--- src/rtl/piso_serializer.sv ---
// Parallel-in, serial-out shifter with a load/ready handshake. Back-to-back words
// are accepted during the last-bit cycle, so consecutive words leave no idle gap.
module piso_serializer #(
    parameter int unsigned WIDTH     = 8,
    parameter int unsigned LSB_FIRST = 0
) (
    input  logic             clk,
    input  logic             rst_n,
    input  logic [WIDTH-1:0] load_data,
    input  logic             load_valid,
    output logic             load_ready,
    input  logic             ser_en,
    output logic             ser_out,
    output logic             ser_valid,
    output logic             ser_last
);

    localparam int unsigned CntW = (WIDTH > 1) ? $clog2(WIDTH) : 1;
    localparam logic [CntW-1:0] LastCnt = CntW'(WIDTH - 1);

    typedef enum logic [0:0] {StIdle, StShift} state_e;

    state_e           state_q, state_d;
    logic [CntW-1:0]  cnt_q, cnt_d;
    logic [WIDTH-1:0] sr_q, sr_d;
    logic             out_q, out_d;
    logic             valid_q, valid_d;
    logic             last_q, last_d;

    // The bit on the wire is always at the leading end of the shift register.
    function automatic logic lead_bit(input logic [WIDTH-1:0] w);
        return (LSB_FIRST != 0) ? w[0] : w[WIDTH-1];
    endfunction

    always_comb begin
        state_d    = state_q;
        cnt_d      = cnt_q;
        sr_d       = sr_q;
        out_d      = out_q;
        valid_d    = valid_q;
        last_d     = last_q;
        load_ready = 1'b0;

        case (state_q)
            StIdle: begin
                load_ready = 1'b1;
                if (load_valid) begin
                    state_d = StShift;
                    cnt_d   = '0;
                    sr_d    = load_data;
                    out_d   = lead_bit(load_data);
                    valid_d = 1'b1;
                    last_d  = 1'b0;
                end
            end
            StShift: begin
                load_ready = last_q & ser_en;
                if (ser_en) begin
                    if (cnt_q == LastCnt) begin
                        if (load_valid) begin
                            cnt_d   = '0;
                            sr_d    = load_data;
                            out_d   = lead_bit(load_data);
                            valid_d = 1'b1;
                            last_d  = 1'b0;
                        end else begin
                            state_d = StIdle;
                            cnt_d   = '0;
                            sr_d    = '0;
                            out_d   = 1'b0;
                            valid_d = 1'b0;
                            last_d  = 1'b0;
                        end
                    end else begin
                        cnt_d  = cnt_q + CntW'(1);
                        sr_d   = (LSB_FIRST != 0) ? (sr_q >> 1) : (sr_q << 1);
                        out_d  = lead_bit(sr_d);
                        last_d = (cnt_d == LastCnt);
                    end
                end
            end
            default: begin
                state_d = StIdle;
                cnt_d   = '0;
                sr_d    = '0;
                out_d   = 1'b0;
                valid_d = 1'b0;
                last_d  = 1'b0;
            end
        endcase
    end

    always_ff @(posedge clk or negedge rst_n) begin
        if (!rst_n) begin
            state_q <= StIdle;
            cnt_q   <= '0;
            sr_q    <= '0;
            out_q   <= 1'b0;
            valid_q <= 1'b0;
            last_q  <= 1'b0;
        end else begin
            state_q <= state_d;
            cnt_q   <= cnt_d;
            sr_q    <= sr_d;
            out_q   <= out_d;
            valid_q <= valid_d;
            last_q  <= last_d;
        end
    end

    assign ser_out   = out_q;
    assign ser_valid = valid_q;
    assign ser_last  = last_q;

endmodule

--- config.mk ---
export PLATFORM = asap7
export DESIGN_NAME = piso_serializer
export DESIGN_NICKNAME = d
export VERILOG_FILES = /design/src/rtl/piso_serializer.sv
export SDC_FILE = /design/constraint.sdc
export NUM_CORES = 1
export LEC_CHECK = 0
export BUFFER_PORTS_ARGS = -buffer_cell BUFx3_ASAP7_75t_R
export CAP_MARGIN = 20
export CORE_MARGIN = 2
export CORE_UTILIZATION = 54
export CORNER = BC
export DETAILED_ROUTE_END_ITERATION = 8
export PLACE_DENSITY = 0.79
export SLEW_MARGIN = 20
export SYNTH_ARGS = -nofsm -noshare
export SYNTH_HDL_FRONTEND = slang
export SYNTH_SLANG_ARGS = --single-unit
--- constraint.sdc ---
# times in ps, capacitances in fF
create_clock -name clk -period 180 [get_ports clk]
set_input_delay 36 -clock clk [delete_from_list [all_inputs] [get_ports clk]]
set_output_delay 36 -clock clk [all_outputs]
set_load 2 [all_outputs]
--- asap7_excerpts/config.mk ---
# Some lines of asap7/config.mk
# A value set with ?= is a default, which the design's own settings replace.
export DONT_USE_CELLS          = *x1p*_ASAP7* *xp*_ASAP7*
export DONT_USE_CELLS          += SDF* ICG*
export IO_PLACER_H             ?= M4
export IO_PLACER_V             ?= M5
export MIN_ROUTING_LAYER       ?= M2
export MIN_CLK_ROUTING_LAYER   ?= M4
export MAX_ROUTING_LAYER       ?= M7
--- asap7_excerpts/tech.lef ---
# Some lines of asap7/lef/asap7_tech_1x_201209.lef
LAYER M2
  TYPE ROUTING ;
  DIRECTION HORIZONTAL ;
  WIDTH 0.018 ;
  PITCH 0.045 0.036 ;
END M2
LAYER M3
  TYPE ROUTING ;
  DIRECTION VERTICAL ;
  PITCH 0.036 ;
  WIDTH 0.018 ;
END M3
LAYER M4
  TYPE ROUTING ;
  DIRECTION HORIZONTAL ;
  PITCH 0.048 ;
  WIDTH 0.024 ;
END M4
LAYER M5
  TYPE ROUTING ;
  DIRECTION VERTICAL ;
  PITCH 0.048 ;
  WIDTH 0.024 ;
END M5
LAYER M6
  TYPE ROUTING ;
  DIRECTION HORIZONTAL ;
  PITCH 0.064 ;
  WIDTH 0.032 ;
END M6
LAYER M7
  TYPE ROUTING ;
  DIRECTION VERTICAL ;
  PITCH 0.064 ;
  WIDTH 0.032 ;
  TYPE ROUTING ;
  DIRECTION VERTICAL ;
END M7
# Some lines of asap7/lef/asap7sc7p5t_28_R_1x_220121a.lef
SITE asap7sc7p5t
  CLASS CORE ;
  SIZE 0.054 BY 0.270 ;
END asap7sc7p5t
--- asap7_excerpts/setRC.tcl ---
# Some lines of asap7/setRC.tcl
# Resistance in kohm and capacitance in fF, per um of wire. Final timing uses extracted values instead.
set_layer_rc -layer M2 -resistance 4.62311E-02 -capacitance 1.84542E-01
set_layer_rc -layer M3 -resistance 3.63251E-02 -capacitance 1.53955E-01
set_layer_rc -layer M4 -resistance 2.03083E-02 -capacitance 1.89434E-01
set_layer_rc -layer M5 -resistance 1.93005E-02 -capacitance 1.71593E-01
set_layer_rc -layer M6 -resistance 1.18619E-02 -capacitance 1.76146E-01
set_layer_rc -layer M7 -resistance 1.25311E-02 -capacitance 1.47030E-01
set_wire_rc -signal -resistance 3.23151E-02 -capacitance 1.73323E-01
set_wire_rc -clock -resistance 5.13971E-02 -capacitance 1.44549E-01
--- asap7_excerpts/cells.lib ---
/* Parts of the Liberty data used for synthesis and timing (excerpt, values as in the source).
   Cells: for some kinds of gate, the type with the most total area after synthesis (run 1). Some
   cells of the worst setup path after layout (run 1) are included. Some of that path's arcs have
   their delay table, in full. Where several tables fit an arc's edges, the slowest sets its delay;
   tables that set no delay on this path are left out. Units and nominal conditions, the same in
   each file, are given once. Everything else is left out. */
/* asap7/lib/NLDM/asap7sc7p5t_AO_RVT_FF_nldm_211120.lib.gz */
library (asap7sc7p5t_AO_RVT_FF_nldm_211120) {
  delay_model : table_lookup;
  capacitive_load_unit (1,ff);
  leakage_power_unit : "1pW";
  time_unit : "1ps";
  voltage_unit : "1V";
  nom_temperature : 0;
  nom_voltage : 0.77;
  operating_conditions (PVT_0P77V_0C) {
    process : 1;
    temperature : 0;
    voltage : 0.77;
  }
  lu_table_template (delay_template_7x7_x1) {
    variable_1 : input_net_transition;
    variable_2 : total_output_net_capacitance;
  }
  cell (AO21x1_ASAP7_75t_R) {
    area : 0.08748;
    pin (Y) {
      direction : output;
      function : "(A1 * A2) + (B)";
      max_capacitance : 46.08;
      timing () {
        related_pin : "B";
        timing_sense : positive_unate;
        timing_type : combinational;
        when : "(!A1 * A2)";
        cell_fall (delay_template_7x7_x1) {
          index_1 ("5, 10, 20, 40, 80, 160, 320");
          index_2 ("0.72, 1.44, 2.88, 5.76, 11.52, 23.04, 46.08");
          values ( \
            "14.9859, 17.1689, 20.9613, 27.8794, 41.2786, 67.9014, 121.083", \
            "16.1007, 18.2854, 22.0666, 28.9953, 42.4014, 69.0261, 122.209", \
            "18.1893, 20.3957, 24.1997, 31.1317, 44.5267, 71.1549, 124.335", \
            "21.4145, 23.7052, 27.5874, 34.5734, 48.0512, 74.688, 127.859", \
            "26.231, 28.6314, 32.6428, 39.769, 53.2913, 80.0352, 133.199", \
            "33.7709, 36.3984, 40.5847, 47.8101, 61.3779, 88.0961, 141.433", \
            "45.2899, 48.1824, 52.787, 60.49, 74.245, 101.124, 154.347" \
          );
        }
      }
    }
    pin (A1) {
      direction : input;
      capacitance : 0.620008;
    }
    pin (A2) {
      direction : input;
      capacitance : 0.634173;
    }
    pin (B) {
      direction : input;
      capacitance : 0.634463;
    }
  }
  cell (AO22x1_ASAP7_75t_R) {
    area : 0.13122;
    leakage_power () {
      value : 71.8776;
    }
    pin (Y) {
      direction : output;
      function : "(A1 * A2) + (B1 * B2)";
      max_capacitance : 46.08;
    }
    pin (A1) {
      direction : input;
      capacitance : 0.415121;
    }
    pin (A2) {
      direction : input;
      capacitance : 0.451093;
    }
    pin (B1) {
      direction : input;
      capacitance : 0.439486;
    }
    pin (B2) {
      direction : input;
      capacitance : 0.466129;
    }
  }
}
/* asap7/lib/NLDM/asap7sc7p5t_INVBUF_RVT_FF_nldm_220122.lib.gz */
library (asap7sc7p5t_INVBUF_RVT_FF_nldm_211120) {
  lu_table_template (delay_template_7x7_x1) {
    variable_1 : input_net_transition;
    variable_2 : total_output_net_capacitance;
  }
  cell (BUFx3_ASAP7_75t_R) {
    area : 0.08748;
    pin (Y) {
      direction : output;
      function : "A";
      max_capacitance : 92.16;
      timing () {
        related_pin : "A";
        timing_sense : positive_unate;
        timing_type : combinational;
        cell_fall (delay_template_7x7_x1) {
          index_1 ("5, 10, 20, 40, 80, 160, 320");
          index_2 ("1.44, 2.88, 5.76, 11.52, 23.04, 46.08, 92.16");
          values ( \
            "12.1753, 13.7857, 16.5021, 21.2998, 30.376, 48.2728, 83.9723", \
            "13.7892, 15.4008, 18.1104, 22.91, 31.9999, 49.9048, 85.5989", \
            "16.8735, 18.4813, 21.196, 26.0084, 35.091, 52.977, 88.6855", \
            "21.4569, 23.1935, 26.0286, 30.9357, 40.0614, 57.9568, 93.6266", \
            "27.9178, 29.7985, 32.795, 37.8172, 47.0131, 64.9496, 100.498", \
            "36.7644, 38.8452, 42.1467, 47.4446, 56.6964, 74.5096, 110.114", \
            "49.6091, 51.953, 55.6697, 61.3955, 71.0156, 88.8578, 124.479" \
          );
        }
      }
    }
    pin (A) {
      direction : input;
      capacitance : 0.693513;
    }
  }
  cell (INVx1_ASAP7_75t_R) {
    area : 0.04374;
    leakage_power () {
      value : 32.6162;
    }
    pin (Y) {
      direction : output;
      function : "!A";
      max_capacitance : 46.08;
    }
    pin (A) {
      direction : input;
      capacitance : 0.683716;
    }
  }
}
/* asap7/lib/NLDM/asap7sc7p5t_SIMPLE_RVT_FF_nldm_211120.lib.gz */
library (asap7sc7p5t_SIMPLE_RVT_FF_nldm_250407) {
  cell (NOR2x1_ASAP7_75t_R) {
    area : 0.08748;
    cell_leakage_power : 45.8729;
    leakage_power () {
      value : 45.8729;
    }
    pin (Y) {
      direction : output;
      function : "(!A * !B)";
      max_capacitance : 46.08;
    }
    pin (A) {
      direction : input;
      capacitance : 1.08944;
    }
    pin (B) {
      direction : input;
      capacitance : 1.10419;
    }
  }
}
/* asap7/lib/NLDM/asap7sc7p5t_SEQ_RVT_FF_nldm_220123.lib */
library (asap7sc7p5t_SEQ_RVT_FF_nldm_220123) {
  lu_table_template (delay_template_7x7) {
    variable_1 : input_net_transition;
    variable_2 : total_output_net_capacitance;
  }
  cell (DFFASRHQNx1_ASAP7_75t_R) {
    area : 0.37908;
    leakage_power () {
      value : 190.671;
    }
    pin (QN) {
      direction : output;
      function : "IQN";
      max_capacitance : 46.08;
      timing () {
        related_pin : "CLK";
        timing_sense : non_unate;
        timing_type : rising_edge;
        cell_fall (delay_template_7x7) {
          index_1 ("5, 10, 20, 40, 80, 160, 320");
          index_2 ("0.72, 1.44, 2.88, 5.76, 11.52, 23.04, 46.08");
          values ( \
            "36.5224, 40.4407, 46.7566, 56.3899, 71.9257, 99.6584, 153.253", \
            "38.0546, 41.9779, 48.2945, 57.9249, 73.4601, 101.169, 154.744", \
            "40.8568, 44.7739, 51.0991, 60.73, 76.2625, 103.966, 157.508", \
            "45.0069, 48.9207, 55.2367, 64.8754, 80.4174, 108.155, 161.747", \
            "50.5199, 54.4289, 60.7485, 70.3828, 85.9414, 113.695, 167.257", \
            "57.7569, 61.6462, 67.9493, 77.5765, 93.1119, 120.851, 174.49", \
            "66.8251, 70.6945, 76.9778, 86.5942, 102.135, 129.85, 183.41" \
          );
        }
      }
    }
    pin (CLK) {
      direction : input;
      capacitance : 0.503152;
    }
    pin (D) {
      direction : input;
      capacitance : 0.623429;
    }
    pin (RESETN) {
      direction : input;
      capacitance : 0.802909;
    }
    pin (SETN) {
      direction : input;
      capacitance : 1.16446;
    }
    ff (IQN,IQNN) {
      clear : "!SETN";
      clocked_on : "CLK";
      next_state : "!D";
      preset : "!RESETN";
    }
  }
}
# After elaboration in Yosys (flattened, before gate mapping)

Cells that the tools add are included.

Word-level logic and storage cells: 43
Output and inout bits: 4
Flip-flop bits (word level): 14
Bits of input ports: 12

Equality and inequality tests: 5
Add/sub/neg operators: 1
Bitwise logic cells: 2
Muxes and demuxes: 27
Reductions and logical operators: 2

Operator list:

| kind                | count |
|---|---|
| $mux 7              | 4 |
| $pmux 7 s2          | 1 |
| $mux 1              | 13 |
| $pmux 1 s2          | 5 |
| $mux 3              | 3 |
| $eq 3x3->1 const B  | 2 |
| $pmux 3 s2          | 1 |
| $ne 2x2->1 const B  | 2 |
| $add 3x1->3 const B | 1 |
| $reduce_and 3->1    | 1 |
| $ne 2x1->1 const B  | 1 |
| $reduce_and 2->1    | 1 |
| $and 1x1->1         | 1 |
| $not 1->1           | 1 |

# Depth between registers and ports, before layout

Gate-level depths: netlist (run 1).

Depth in word-level cells: 5
Depth in mapped cells: 5
Depth with buffers taken out: 4

# Least setup slack after synthesis (run 1)

OpenSTA, ideal clock, no wires.

Kind: register -> register
Start point: reg cnt_q[0]
End point: reg out_q, in the netlist ser_out
Arrival: 141.3 ps
Path buffers: 1
Slack: 23.8 ps
Cell stages (with the launch flop): 6
Setup time: 14.9 ps
Period minus slack after synthesis: 156.2 ps
Path through: DFFASRHQNx1 > OR3x1 > BUFx6f > NAND2x2 > AO22x1 > AO22x1

Longest elaborated chain between the ends: 4

Ends and longest elaborated chain:

| element                | RTL line | RTL |
|---|---|---|
| from (decl)            | 24       | `logic [CntW-1:0] cnt_q, cnt_d;` |
| from (signal assigned) | 103      | `cnt_q <= cnt_d;` |
| $eq 3x3->1             | 59       | `if (cnt_q == LastCnt) begin` |
| $mux 1                 | 59       |  |
| $mux 1                 | 58       | `if (ser_en) begin` |
| $pmux 1 s2             | 44       | `case (state_q)` |
| to (signal assigned)   | 105      | `out_q <= out_d;` |
| to (decl)              | 26       | `logic out_q, out_d;` |

No other way between the ends. The select of a mux whose other input is x is not followed.
A chain may end at the register's enable or synchronous reset.

# Worst setup path in the final report (run 1)

Start point: reg state_q
End point: out load_ready

Longest elaborated chain between the ends: 2

Ends and longest elaborated chain:

| element                | RTL line | RTL |
|---|---|---|
| from (decl)            | 23       | `state_e state_q, state_d;` |
| from (signal assigned) | 95       | `state_q <= StIdle;` |
| from (signal assigned) | 102      | `state_q <= state_d;` |
| $not 1->1              | --       |  |
| $pmux 1 s2 *           | 44       |  |
| to (decl)              | 11       | `output logic load_ready,` |

Every way passes the cells marked *; elsewhere a longest branch is shown, timed or not.

# The excerpt's cells in the synthesized netlist (run 1)

Instances and area:

| cell                          | count | area (µm²) |
|---|---|---|
| DFFASRHQNx1                   | 14    | 5.307 |
| AO22x1                        | 14    | 1.837 |
| AO21x1                        | 8     | 0.700 |
| INVx1                         | 16    | 0.700 |
| NOR2x1                        | 7     | 0.612 |
| BUFx3                         | 2     | 0.175 |
| types not in the excerpt (15) | 22    | 2.245 |
| all cells                     | 83    | 11.577 |

# Slew, load and delay along the final worst setup path (run 1)

Loads are pin plus wire capacitance. Wire resistance can move a delay away from a plain table lookup.

Kind: register -> output
Launch clock arrival: 30.0 ps

Arcs:

| cell        | pins      | edges        | wire delay to the input (ps) | input slew (ps) | fanout | output load (fF) | arc delay (ps) |
|---|---|---|---|---|---|---|---|
| DFFASRHQNx1 | CLK to QN | rise to fall | 0.0                          | 17.9            | 4      | 3.74             | 53.2 |
| BUFx3       | A to Y    | fall to fall | 0.2                          | 32.1            | 6      | 4.77             | 23.1 |
| AO21x1      | B to Y    | fall to fall | 0.3                          | 12.4            | 1      | 0.73             | 16.6 |
| BUFx3       | A to Y    | fall to fall | 0.1                          | 7.2             | 1      | 2.28             | 13.7 |

Arrival: 137.5 ps
Required time: 144.0 ps
Slack: 6.5 ps

==> results.md, run 1 <==
* GRT overflow at 0
* RePlAce Congestion at 0.530
* Detailed placement HPWL at 186 um
* Share of cells above drive strength 1 at 22.8%
* Worst Path Arrival at 137 ps
* F_max at 5.76 GHz
* Synthesized flop and latch total at 14
* Final-stage net count at 128
* Synth unique cells at 21
* Crit-path max FO at 6
* # resized after CTS at 0
* Largest stage delay, worst path at 53 ps
* Fin. max-slew vios at 0
* Via density at 5.93
* Pleak at 6.36 nW
* Final wirelength at 223 um
* # diodes at 0
* H-tree depth at 1
* Gr usage total at 3.80%
* Row cnt at 16
* Top-count cell post-synth: INVx1
* Final WS setup at 6.51 ps
* Most Used Layer, Global Route: M3
* 1st-pass router iterations at 2
* Setup TNS at 0 ps
* Die area at 74.5 um2
* M2 Track Usage GR at 7.37%
* Commonest cells in the netlist: 16 x INVx1, 14 x AO22x1, 14 x DFFASRHQNx1
* Die width at 8.63 um
* # fillers at 106
* M4 wire len at 21 um
* TritonCTS clock tree: done
* DR WL/cell at 1.53 um
* Largest net degree at the start of global routing at 15
* Net Sw Frac at 37.5%
* Top cell type by total area after synthesis: DFFASRHQNx1
* Most used cell, CP: BUFx3
* Synthesized area at 11.6 um2
* Global-route wire length before repair at 369 um
* YS warnings at 1
* Cells along the critical path: BUFx3, AO21x1, BUFx3
* Comb power frac at 50.0%
* Vias at 866
* Share of power burned in the clock network at 11.2%
* CTS Buffer Depth at 2
* CTS clk-pin slew, worst paths at 18 ps
* Routed wl M3 at 116 um
* Power per cell area at 35300 nW/um2
* Max_cap viols at 0
* M3 usage at 7.88%
* Vias in the first global route at 836
* Final Cycle Share at 96.4%
* Primary FF master, synth: DFFASRHQNx1
* Post-synthesis cell count at 83
* P_sw at 0.000193 W
* Die Y at 8.63 um
* P_int at 0.000321 W
* Io pins at 16
* Remaining DRCs at 0
* Final hold violations at 0
* Tmin final at 173 ps
* CTS hold repair buffers at 0
* HP Class: input pin to asynchronous set/reset pin
* Grt M4 use at 1.61%
* RSZ-0062 raised after global routing: no
* Final Power at 0.000514 W
* Area grow syn2layout at 25.8%
* Worst-margin pin slew at 43.5 ps
* Post-synthesis async set-or-reset flop share at 100%
* Register Area at 5.31 um2
* Status: complete, no violations
* Final setup fails at 0
* Place WS at 22.3 ps
* PortBufs at 15
* Initial Util at 59.1%
* Worst setup path class: register to primary output
* Mean post-synth cell area at 0.139 um2
* Wire length on M2 at 72 um
* CP Data Required Time at 144 ps
* Worst-skew pair later-pin latency at 30 ps
* Setup Buffers After CTS at 0
* Startpoint types: register
* Worst rel slew slack at 86.4%
* Crit-path slowest cell: DFFASRHQNx1
* Total CTS buffers at 3
* Multi-input logic area at 5.13 um2
* Top-area cell type share of the netlist area at 45.8%
* CTS sink cnt at 14
* Clock root cell: BUFx2
* Crit path capture type: primary output
* Sequential share of power at 38.9%
* Top post-synthesis cells by area: DFFASRHQNx1 46%, AO22x1 16%, AO21x1 6.0%
* Register area share after synthesis at 45.8%
* Detail Route Antenna Nets at 0
* Total core area at 19.6 um2
* Initial drt markers at 13
* Layout Skew at 2.07 ps
* Max VDD drop at 9.98 mV
[metal layers]
metal  vias to the layer above  part of all wire [%]
M2                         467                    32
M4                          14                   9.4
M1                         332                     -
M7                           -                     0
M6                           0                     0
M3                          53                    52
M5                           0                   5.4
[kinds of logic (layout without fill, tap and decap cells)]
group	after synthesis	count (layout)	synth area share, %
buf+inv	20	38	9.45
simple gates	21	21	16.8
flops	14	14	45.8
xor+xnor	1	1	1.39
compound gates	26	26	26.2
other cells	1	14	0.378
[layout make-up]
type / count / share of cell area [%]
inverters: 16 / 4.80
flip-flops and latches: 14 / 36.4
tie cells: 14 / 4.20
clock buffers: 3 / 1.50
repair buffers: 19 / 11.4
multi-input cells: 48 / 35.2
well taps: 32 / 6.41
[worst paths after layout]
path / start / endpoint / slack, ps / depth (start not counted)
setup reg to reg: cnt_q[1] / sr_q[1] / 18 / 5
hold reg to reg: ser_last / ser_last / 39 / 1
min in group clk: load_valid / state_q / 25 / 2
max in group asynchronous: rst_n / state_q / 167 / 1
setup / recovery: state_q / load_ready / 7 / 3
hold / removal: rst_n / sr_q[2] / 2 / 1
[registers in the layout, indices dropped and copies added (netlist names)]
| register | count |
|---|---|
| sr_q | 7 |
| cnt_q | 3 |
| ser_last | 1 |
| ser_out | 1 |
| ser_valid | 1 |
| state_q | 1 |
[stage by stage]
stage                     hold slack, ps  util [%]  cell area [um2]  std cells
after floorplan                     19.1         -             12.1         96
after global placement              38.4      73.2             14.3        143
after detailed placement            38.9      73.2             14.3        143
after CTS                           2.04      74.3             14.6        146
after global routing                1.16      74.3             14.6        146
final                               1.80      74.3             14.6        146
[power groups by stage]
stage	Clock, W	Sequential [W]	Combinational (W)
2_1_floorplan	0	0.000201	0.000204
3_3_place_gp	0	0.000201	0.000253
3_5_place_dp	0	0.000203	0.000256
4_1_cts	0.0000578	0.000200	0.000257
5_1_grt	0.0000632	0.000202	0.000269
6_report	0.0000575	0.000200	0.000257
[worst max-delay path, delay by kind of cell, from the launching register on]
kind | cells | cell delay [ps]
flops | 1 | 53
compound gates | 1 | 17
buf+inv | 2 | 37
[layout by cell type (no fill, tap or decap), types with 2 or more instances in the layout]
master       netlist  routed
OR3x1              4       4
BUFx2              1       3
AND2x2             2       2
BUFx3              2      19
INVx1             16      16
AO21x1             8       8
NOR2x1             7       7
DFFASRHQNx1       14      14
AO22x1            14      14
AND3x1             4       4
TIEHIx1            1      14
No activity file was read; power rests on OpenSTA's default activity.
==> inputs of run 2 (changes only) <==
--- a/config.mk
+++ b/config.mk
@@ -11,6 +11,7 @@
 export CORE_UTILIZATION = 54
 export CORNER = BC
 export DETAILED_ROUTE_END_ITERATION = 8
+export MAX_ROUTING_LAYER = M5
 export PLACE_DENSITY = 0.79
 export SLEW_MARGIN = 20
 export SYNTH_ARGS = -nofsm -noshare
==> results.md, run 2 (synthesis results as in run 1) <==
* # fillers at 106 (unchanged)
* RePlAce Congestion at 0.565 (was 0.530)
* Power per cell area at 35300 nW/um2 (about the same)
* # diodes at 0 (unchanged)
* F_max at 5.77 GHz (was 5.76 GHz)
* Register Area at 5.31 um2 (unchanged)
* Top reg by flops: sr_q (unchanged)
* Worst-skew pair later-pin latency at 30 ps (about the same)
* Clock root cell: BUFx2 (unchanged)
* Multi-input logic area at 5.13 um2 (unchanged)
* Total core area at 19.6 um2 (unchanged)
* Die width at 8.63 um (unchanged)
* Largest stage delay, worst path at 53 ps (about the same)
* Routed wl M3 at 114 um (was 116 um)
* Min Hold Slack at 1.72 ps (was 1.80 ps)
* Final-stage net count at 128 (unchanged)
* Io pins at 16 (unchanged)
* Wire length on M2 at 71 um (was 72 um)
* Setup TNS at 0 ps (unchanged)
* Setup Buffers After CTS at 0 (unchanged)
* Commonest non-fill, non-tap cell in the layout: BUFx3 (unchanged)
* Row cnt at 16 (unchanged)
* Cells along the critical path: BUFx3, AO21x1, BUFx3 (unchanged)
* Layout Skew at 1.96 ps (was 2.07 ps)
* 1st-pass router iterations at 2 (unchanged)
* DR WL/cell at 1.53 um (unchanged)
* Detailed placement HPWL at 186 um (unchanged)
* Final setup fails at 0 (unchanged)
* Final wirelength at 223 um (unchanged)
* RSZ-0062 raised after global routing: no (unchanged)
* TritonCTS clock tree: done (unchanged)
* Worst setup path class: register to primary output (unchanged)
* Reg2Reg Depth at 5 (unchanged)
* Gr usage total at 4.94% (was 3.80%)
* Final Cycle Share at 96.3% (was 96.4%)
* Vias in the first global route at 850 (was 836)
* PortBufs at 15 (unchanged)
* Worst-margin pin slew at 43.5 ps (about the same)
* Final hold violations at 0 (unchanged)
* Vias at 864 (was 866)
* Via density at 5.92 (was 5.93)
* Most frequent cells in the layout: 19 x BUFx3, 16 x INVx1, 14 x AO22x1, 14 x DFFASRHQNx1, 14 x TIEHIx1 (unchanged)
* Tmin final at 173 ps (about the same)
* CTS Buffer Depth at 2 (unchanged)
* Worst rel slew slack at 86.4% (about the same)
* HP Class: input pin to asynchronous set/reset pin (unchanged)
* Pleak at 6.36 nW (unchanged)
* Crit path capture type: primary output (unchanged)
* Detail Route Antenna Nets at 0 (unchanged)
* Crit-path slowest cell: DFFASRHQNx1 (unchanged)
* CTS clk-pin slew, worst paths at 18 ps (about the same)
* CTS hold repair buffers at 0 (unchanged)
* Worst Path Arrival at 137 ps (about the same)
* Initial drt markers at 12 (was 13)
* Initial Util at 59.1% (unchanged)
* Total CTS buffers at 3 (unchanged)
* Startpoint types: register (unchanged)
* Area grow syn2layout at 25.8% (unchanged)
* Remaining DRCs at 0 (unchanged)
* Global-route wire length before repair at 367 um (was 369 um)
* Largest net degree at the start of global routing at 15 (unchanged)
* # resized after CTS at 0 (unchanged)
* Util after Layout at 74.3% (unchanged)
* Share of cells above drive strength 1 at 22.8% (unchanged)
* Final WS setup at 6.66 ps (was 6.51 ps)
* CP Data Required Time at 144 ps (about the same)
* Max_cap viols at 0 (unchanged)
* H-tree depth at 1 (unchanged)
* Die area at 74.5 um2 (unchanged)
* Status: complete, no violations (unchanged)
* Fin. max-slew vios at 0 (unchanged)
* Most used cell, CP: BUFx3 (unchanged)
* CTS sink cnt at 14 (unchanged)
* Max reg flops at 7 (unchanged)
* Top flop regs: sr_q x7, cnt_q x3 (unchanged)
* Die Y at 8.63 um (unchanged)
* Crit-path max FO at 6 (unchanged)
* M4 wire len at 22 um (was 21 um)
* Place WS at 22.3 ps (about the same)
* Max VDD drop at 9.98 mV (about the same)
* GRT overflow at 0 (unchanged)
[run 2: cell counts in the layout (fill, tap and decap cells not counted)]
Identical to the previous run, type by type.
[run 2: routing by layer]
metal	GRT usage [%]	part of all wire, %
M6	-	0
M7	-	0
M4	1.72	9.9
M3	7.76	51
M5	1.74	6.7
M2	7.27	32
[run 2: final timing paths]
check | from | endpoint | slack (ps)
min reg2reg | ser_last | ser_last | 39
min | rst_n | ser_last | 2
max reg2reg | cnt_q[1] | sr_q[1] | 18
max | state_q | load_ready | 7
min in group clk | load_valid | state_q | 25
max in group asynchronous | rst_n | state_q | 167
[run 2: where the power goes]
part           total (W)  internal (W)  switching [W]
Combinational   0.000257      0.000133       0.000124
Clock          0.0000575     0.0000227      0.0000348
Sequential      0.000200      0.000166      0.0000343
[run 2: layout make-up]
type / count / area share [%]
clock buffer: 3 / 1.50
inverter: 16 / 4.80
multi-input combinational: 48 / 35.2
sequential: 14 / 36.4
tap: 32 / 6.41
tie: 14 / 4.20
timing repair buffer: 19 / 11.4
[run 2: critical path, delay by kind of cell (launching register included)]
kind,cells,cell delay (ps)
AOI/OAI and AO/OA,1,17
DFF,1,53
buffers and inverters,2,37
[run 2: per-stage QoR]
step / total power [W] / std cells / area [um2]
finish: 0.000514 / 146 / 14.6
detailed placement: 0.000459 / 143 / 14.3
CTS: 0.000515 / 146 / 14.6
global route: 0.000534 / 146 / 14.6
floorplan: 0.000405 / 96 / 12.1
global placement: 0.000454 / 143 / 14.3
==> inputs of run 3 (changes only) <==
--- a/config.mk
+++ b/config.mk
@@ -11,8 +11,7 @@
 export CORE_UTILIZATION = 54
 export CORNER = BC
 export DETAILED_ROUTE_END_ITERATION = 8
-export MAX_ROUTING_LAYER = M5
-export PLACE_DENSITY = 0.79
+export PLACE_DENSITY = 0.77
 export SLEW_MARGIN = 20
 export SYNTH_ARGS = -nofsm -noshare
 export SYNTH_HDL_FRONTEND = slang
==> results.md, run 3 (synthesis results as in run 1) <==
* Pleak at 6.47 nW (was 6.36 nW)
* Final wirelength at 219 um (was 223 um)
* Final instance area at 14.7 um2 (was 14.6 um2)
* Commonest non-fill, non-tap cell in the layout: BUFx3 (unchanged)
* Crit-path slowest cell: DFFASRHQNx1 (unchanged)
* Final Power at 0.000516 W (was 0.000514 W)
* Final Cycle Share at 95.8% (was 96.3%)
* Placed Instances at 144 (was 143)
* Worst-skew pair later-pin latency at 30 ps (about the same)
* Fin. max-slew vios at 0 (unchanged)
* Initial drt markers at 37 (was 12)
* P_sw at 0.000193 W (about the same)
* Wire length on M2 at 78 um (was 71 um)
* Share of cells above drive strength 1 at 24.1% (was 22.8%)
* P_int at 0.000323 W (was 0.000321 W)
* Tmin final at 172 ps (was 173 ps)
* CTS sink cnt at 14 (unchanged)
* Setup Buffers After CTS at 0 (unchanged)
* # resized after CTS at 0 (unchanged)
* Crit path capture type: primary output (unchanged)
* CTS hold repair buffers at 0 (unchanged)
* H-tree depth at 1 (unchanged)
* CP Data Required Time at 144 ps (about the same)
* Most used cell, CP: BUFx3 (unchanged)
* Max VDD drop at 9.42 mV (was 9.98 mV)
* Die area at 74.5 um2 (unchanged)
* HP Class: input pin to asynchronous set/reset pin (unchanged)
* Die Y at 8.63 um (unchanged)
* PortBufs at 15 (unchanged)
* Layout Cells excl Fill at 148 (was 146)
* Worst setup path class: register to primary output (unchanged)
* CTS Buffer Depth at 2 (unchanged)
* Largest net degree at the start of global routing at 15 (unchanged)
* Gr usage total at 3.78% (was 4.94%)
* Crit-path max FO at 6 (unchanged)
* Startpoint types: register (unchanged)
* Most frequent cells in the layout: 20 x BUFx3, 16 x INVx1, 14 x AO22x1, 14 x DFFASRHQNx1, 14 x TIEHIx1 (was 19 x BUFx3, 16 x INVx1, 14 x AO22x1, 14 x DFFASRHQNx1, 14 x TIEHIx1)
* RePlAce Congestion at 0.522 (was 0.565)
* Net Sw Frac at 37.3% (was 37.5%)
* Comb power frac at 50.3% (was 50.0%)
* Max_cap viols at 0 (unchanged)
* Row cnt at 16 (unchanged)
* Total CTS buffers at 3 (unchanged)
* Status: complete, no violations (unchanged)
* Final-stage net count at 130 (was 128)
* Io pins at 16 (unchanged)
* Final hold violations at 0 (unchanged)
* Via density at 5.83 (was 5.92)
* Power per cell area at 35000 nW/um2 (was 35300 nW/um2)
* Total core area at 19.6 um2 (unchanged)
* Clock root cell: BUFx2 (unchanged)
* DR WL/cell at 1.48 um (was 1.53 um)
* Routed wl M3 at 109 um (was 114 um)
* Area grow syn2layout at 27.2% (was 25.8%)
* Initial Util at 59.1% (unchanged)
* RSZ-0062 raised after global routing: no (unchanged)
* Largest stage delay, worst path at 52 ps (was 53 ps)
* Share of power burned in the clock network at 11.1% (was 11.2%)
* Worst-margin pin slew at 37.6 ps (was 43.5 ps)
* Layout Skew at 1.88 ps (was 1.96 ps)
* Vias in the first global route at 802 (was 850)
* Detailed placement HPWL at 181 um (was 186 um)
* Placed Area at 14.4 um2 (was 14.3 um2)
* GRT overflow at 0 (unchanged)
* Max reg flops at 7 (unchanged)
* Remaining DRCs at 0 (unchanged)
* Worst Path Arrival at 136 ps (was 137 ps)
* # fillers at 102 (was 106)
* Top reg by flops: sr_q (unchanged)
* Die width at 8.63 um (unchanged)
* Vias at 863 (was 864)
* 1st-pass router iterations at 2 (unchanged)
* M4 wire len at 19 um (was 22 um)
* Sequential share of power at 38.6% (was 38.8%)
* Detail Route Antenna Nets at 0 (unchanged)
* Setup TNS at 0 ps (unchanged)
* Place WS at 23.1 ps (was 22.3 ps)
* # diodes at 0 (unchanged)
* TritonCTS clock tree: done (unchanged)
* Top flop regs: sr_q x7, cnt_q x3 (unchanged)
* Final WS setup at 7.52 ps (was 6.66 ps)
* CTS clk-pin slew, worst paths at 17 ps (was 18 ps)
* F_max at 5.80 GHz (was 5.77 GHz)
* Cells along the critical path: BUFx3, AO21x1, BUFx3 (unchanged)
* Worst rel slew slack at 88.3% (was 86.4%)
* Final setup fails at 0 (unchanged)
* Global-route wire length before repair at 364 um (was 367 um)
run 3: changes by cell type in the layout (fill, tap and decap cells not counted), sizes merged:
| cell | change |
|---|---|
| BUF | +2 |
run 3: per-layer routing:
layer,GRT usage [%],vias up,part of all wire [%]
M7,0,-,0
M4,1.72,14,8.7
M6,0,0,0
M5,2.12,0,5.5
M1,-,336,-
M3,7.03,46,50
M2,7.72,467,36
run 3: power groups by stage:
stage / clock, W / combinational (W) / sequential (W)
floorplan: 0 / 0.000204 / 0.000201
global placement: 0 / 0.000255 / 0.000201
detailed placement: 0 / 0.000258 / 0.000202
CTS: 0.0000582 / 0.000258 / 0.000199
global route: 0.0000634 / 0.000272 / 0.000201
finish: 0.0000572 / 0.000259 / 0.000199
run 3: per-stage QoR:
stage	utilization (%)	hold slack (ps)
after global placement	73.7	38.6
after global routing	75.1	11.7
final	75.1	13.1
after CTS	74.8	1.41
after detailed placement	73.7	39.1
after floorplan	-	19.1
run 3: area by class of cell:
cell class | instances | area (um2) | share of cell area [%]
clock buffer | 3 | 0.219 | 1.49
inverter | 16 | 0.700 | 4.75
multi-input combinational | 48 | 5.13 | 34.9
sequential | 14 | 5.31 | 36.0
tap | 32 | 0.933 | 6.34
tie | 14 | 0.612 | 4.16
timing repair buffer | 21 | 1.82 | 12.4
run 3: final timing paths:
path	start	end	slack (ps)	depth (start not counted)
setup reg to reg	cnt_q[1]	sr_q[3]	19	4
setup / recovery	state_q	load_ready	8	3
max in group asynchronous	rst_n	sr_q[5]	155	2
hold / removal	rst_n	cnt_q[0]	13	2
hold reg to reg	ser_last	ser_last	39	1
min in group clk	load_valid	state_q	24	2
run 3: worst max-delay path: cells and delay by family (launching register included):
| family | cells | cell delay [ps] |
|---|---|---|
| buffers and inverters | 2 | 36 |
| AO/OA/AOI/OAI | 1 | 17 |
| flip-flops | 1 | 52 |
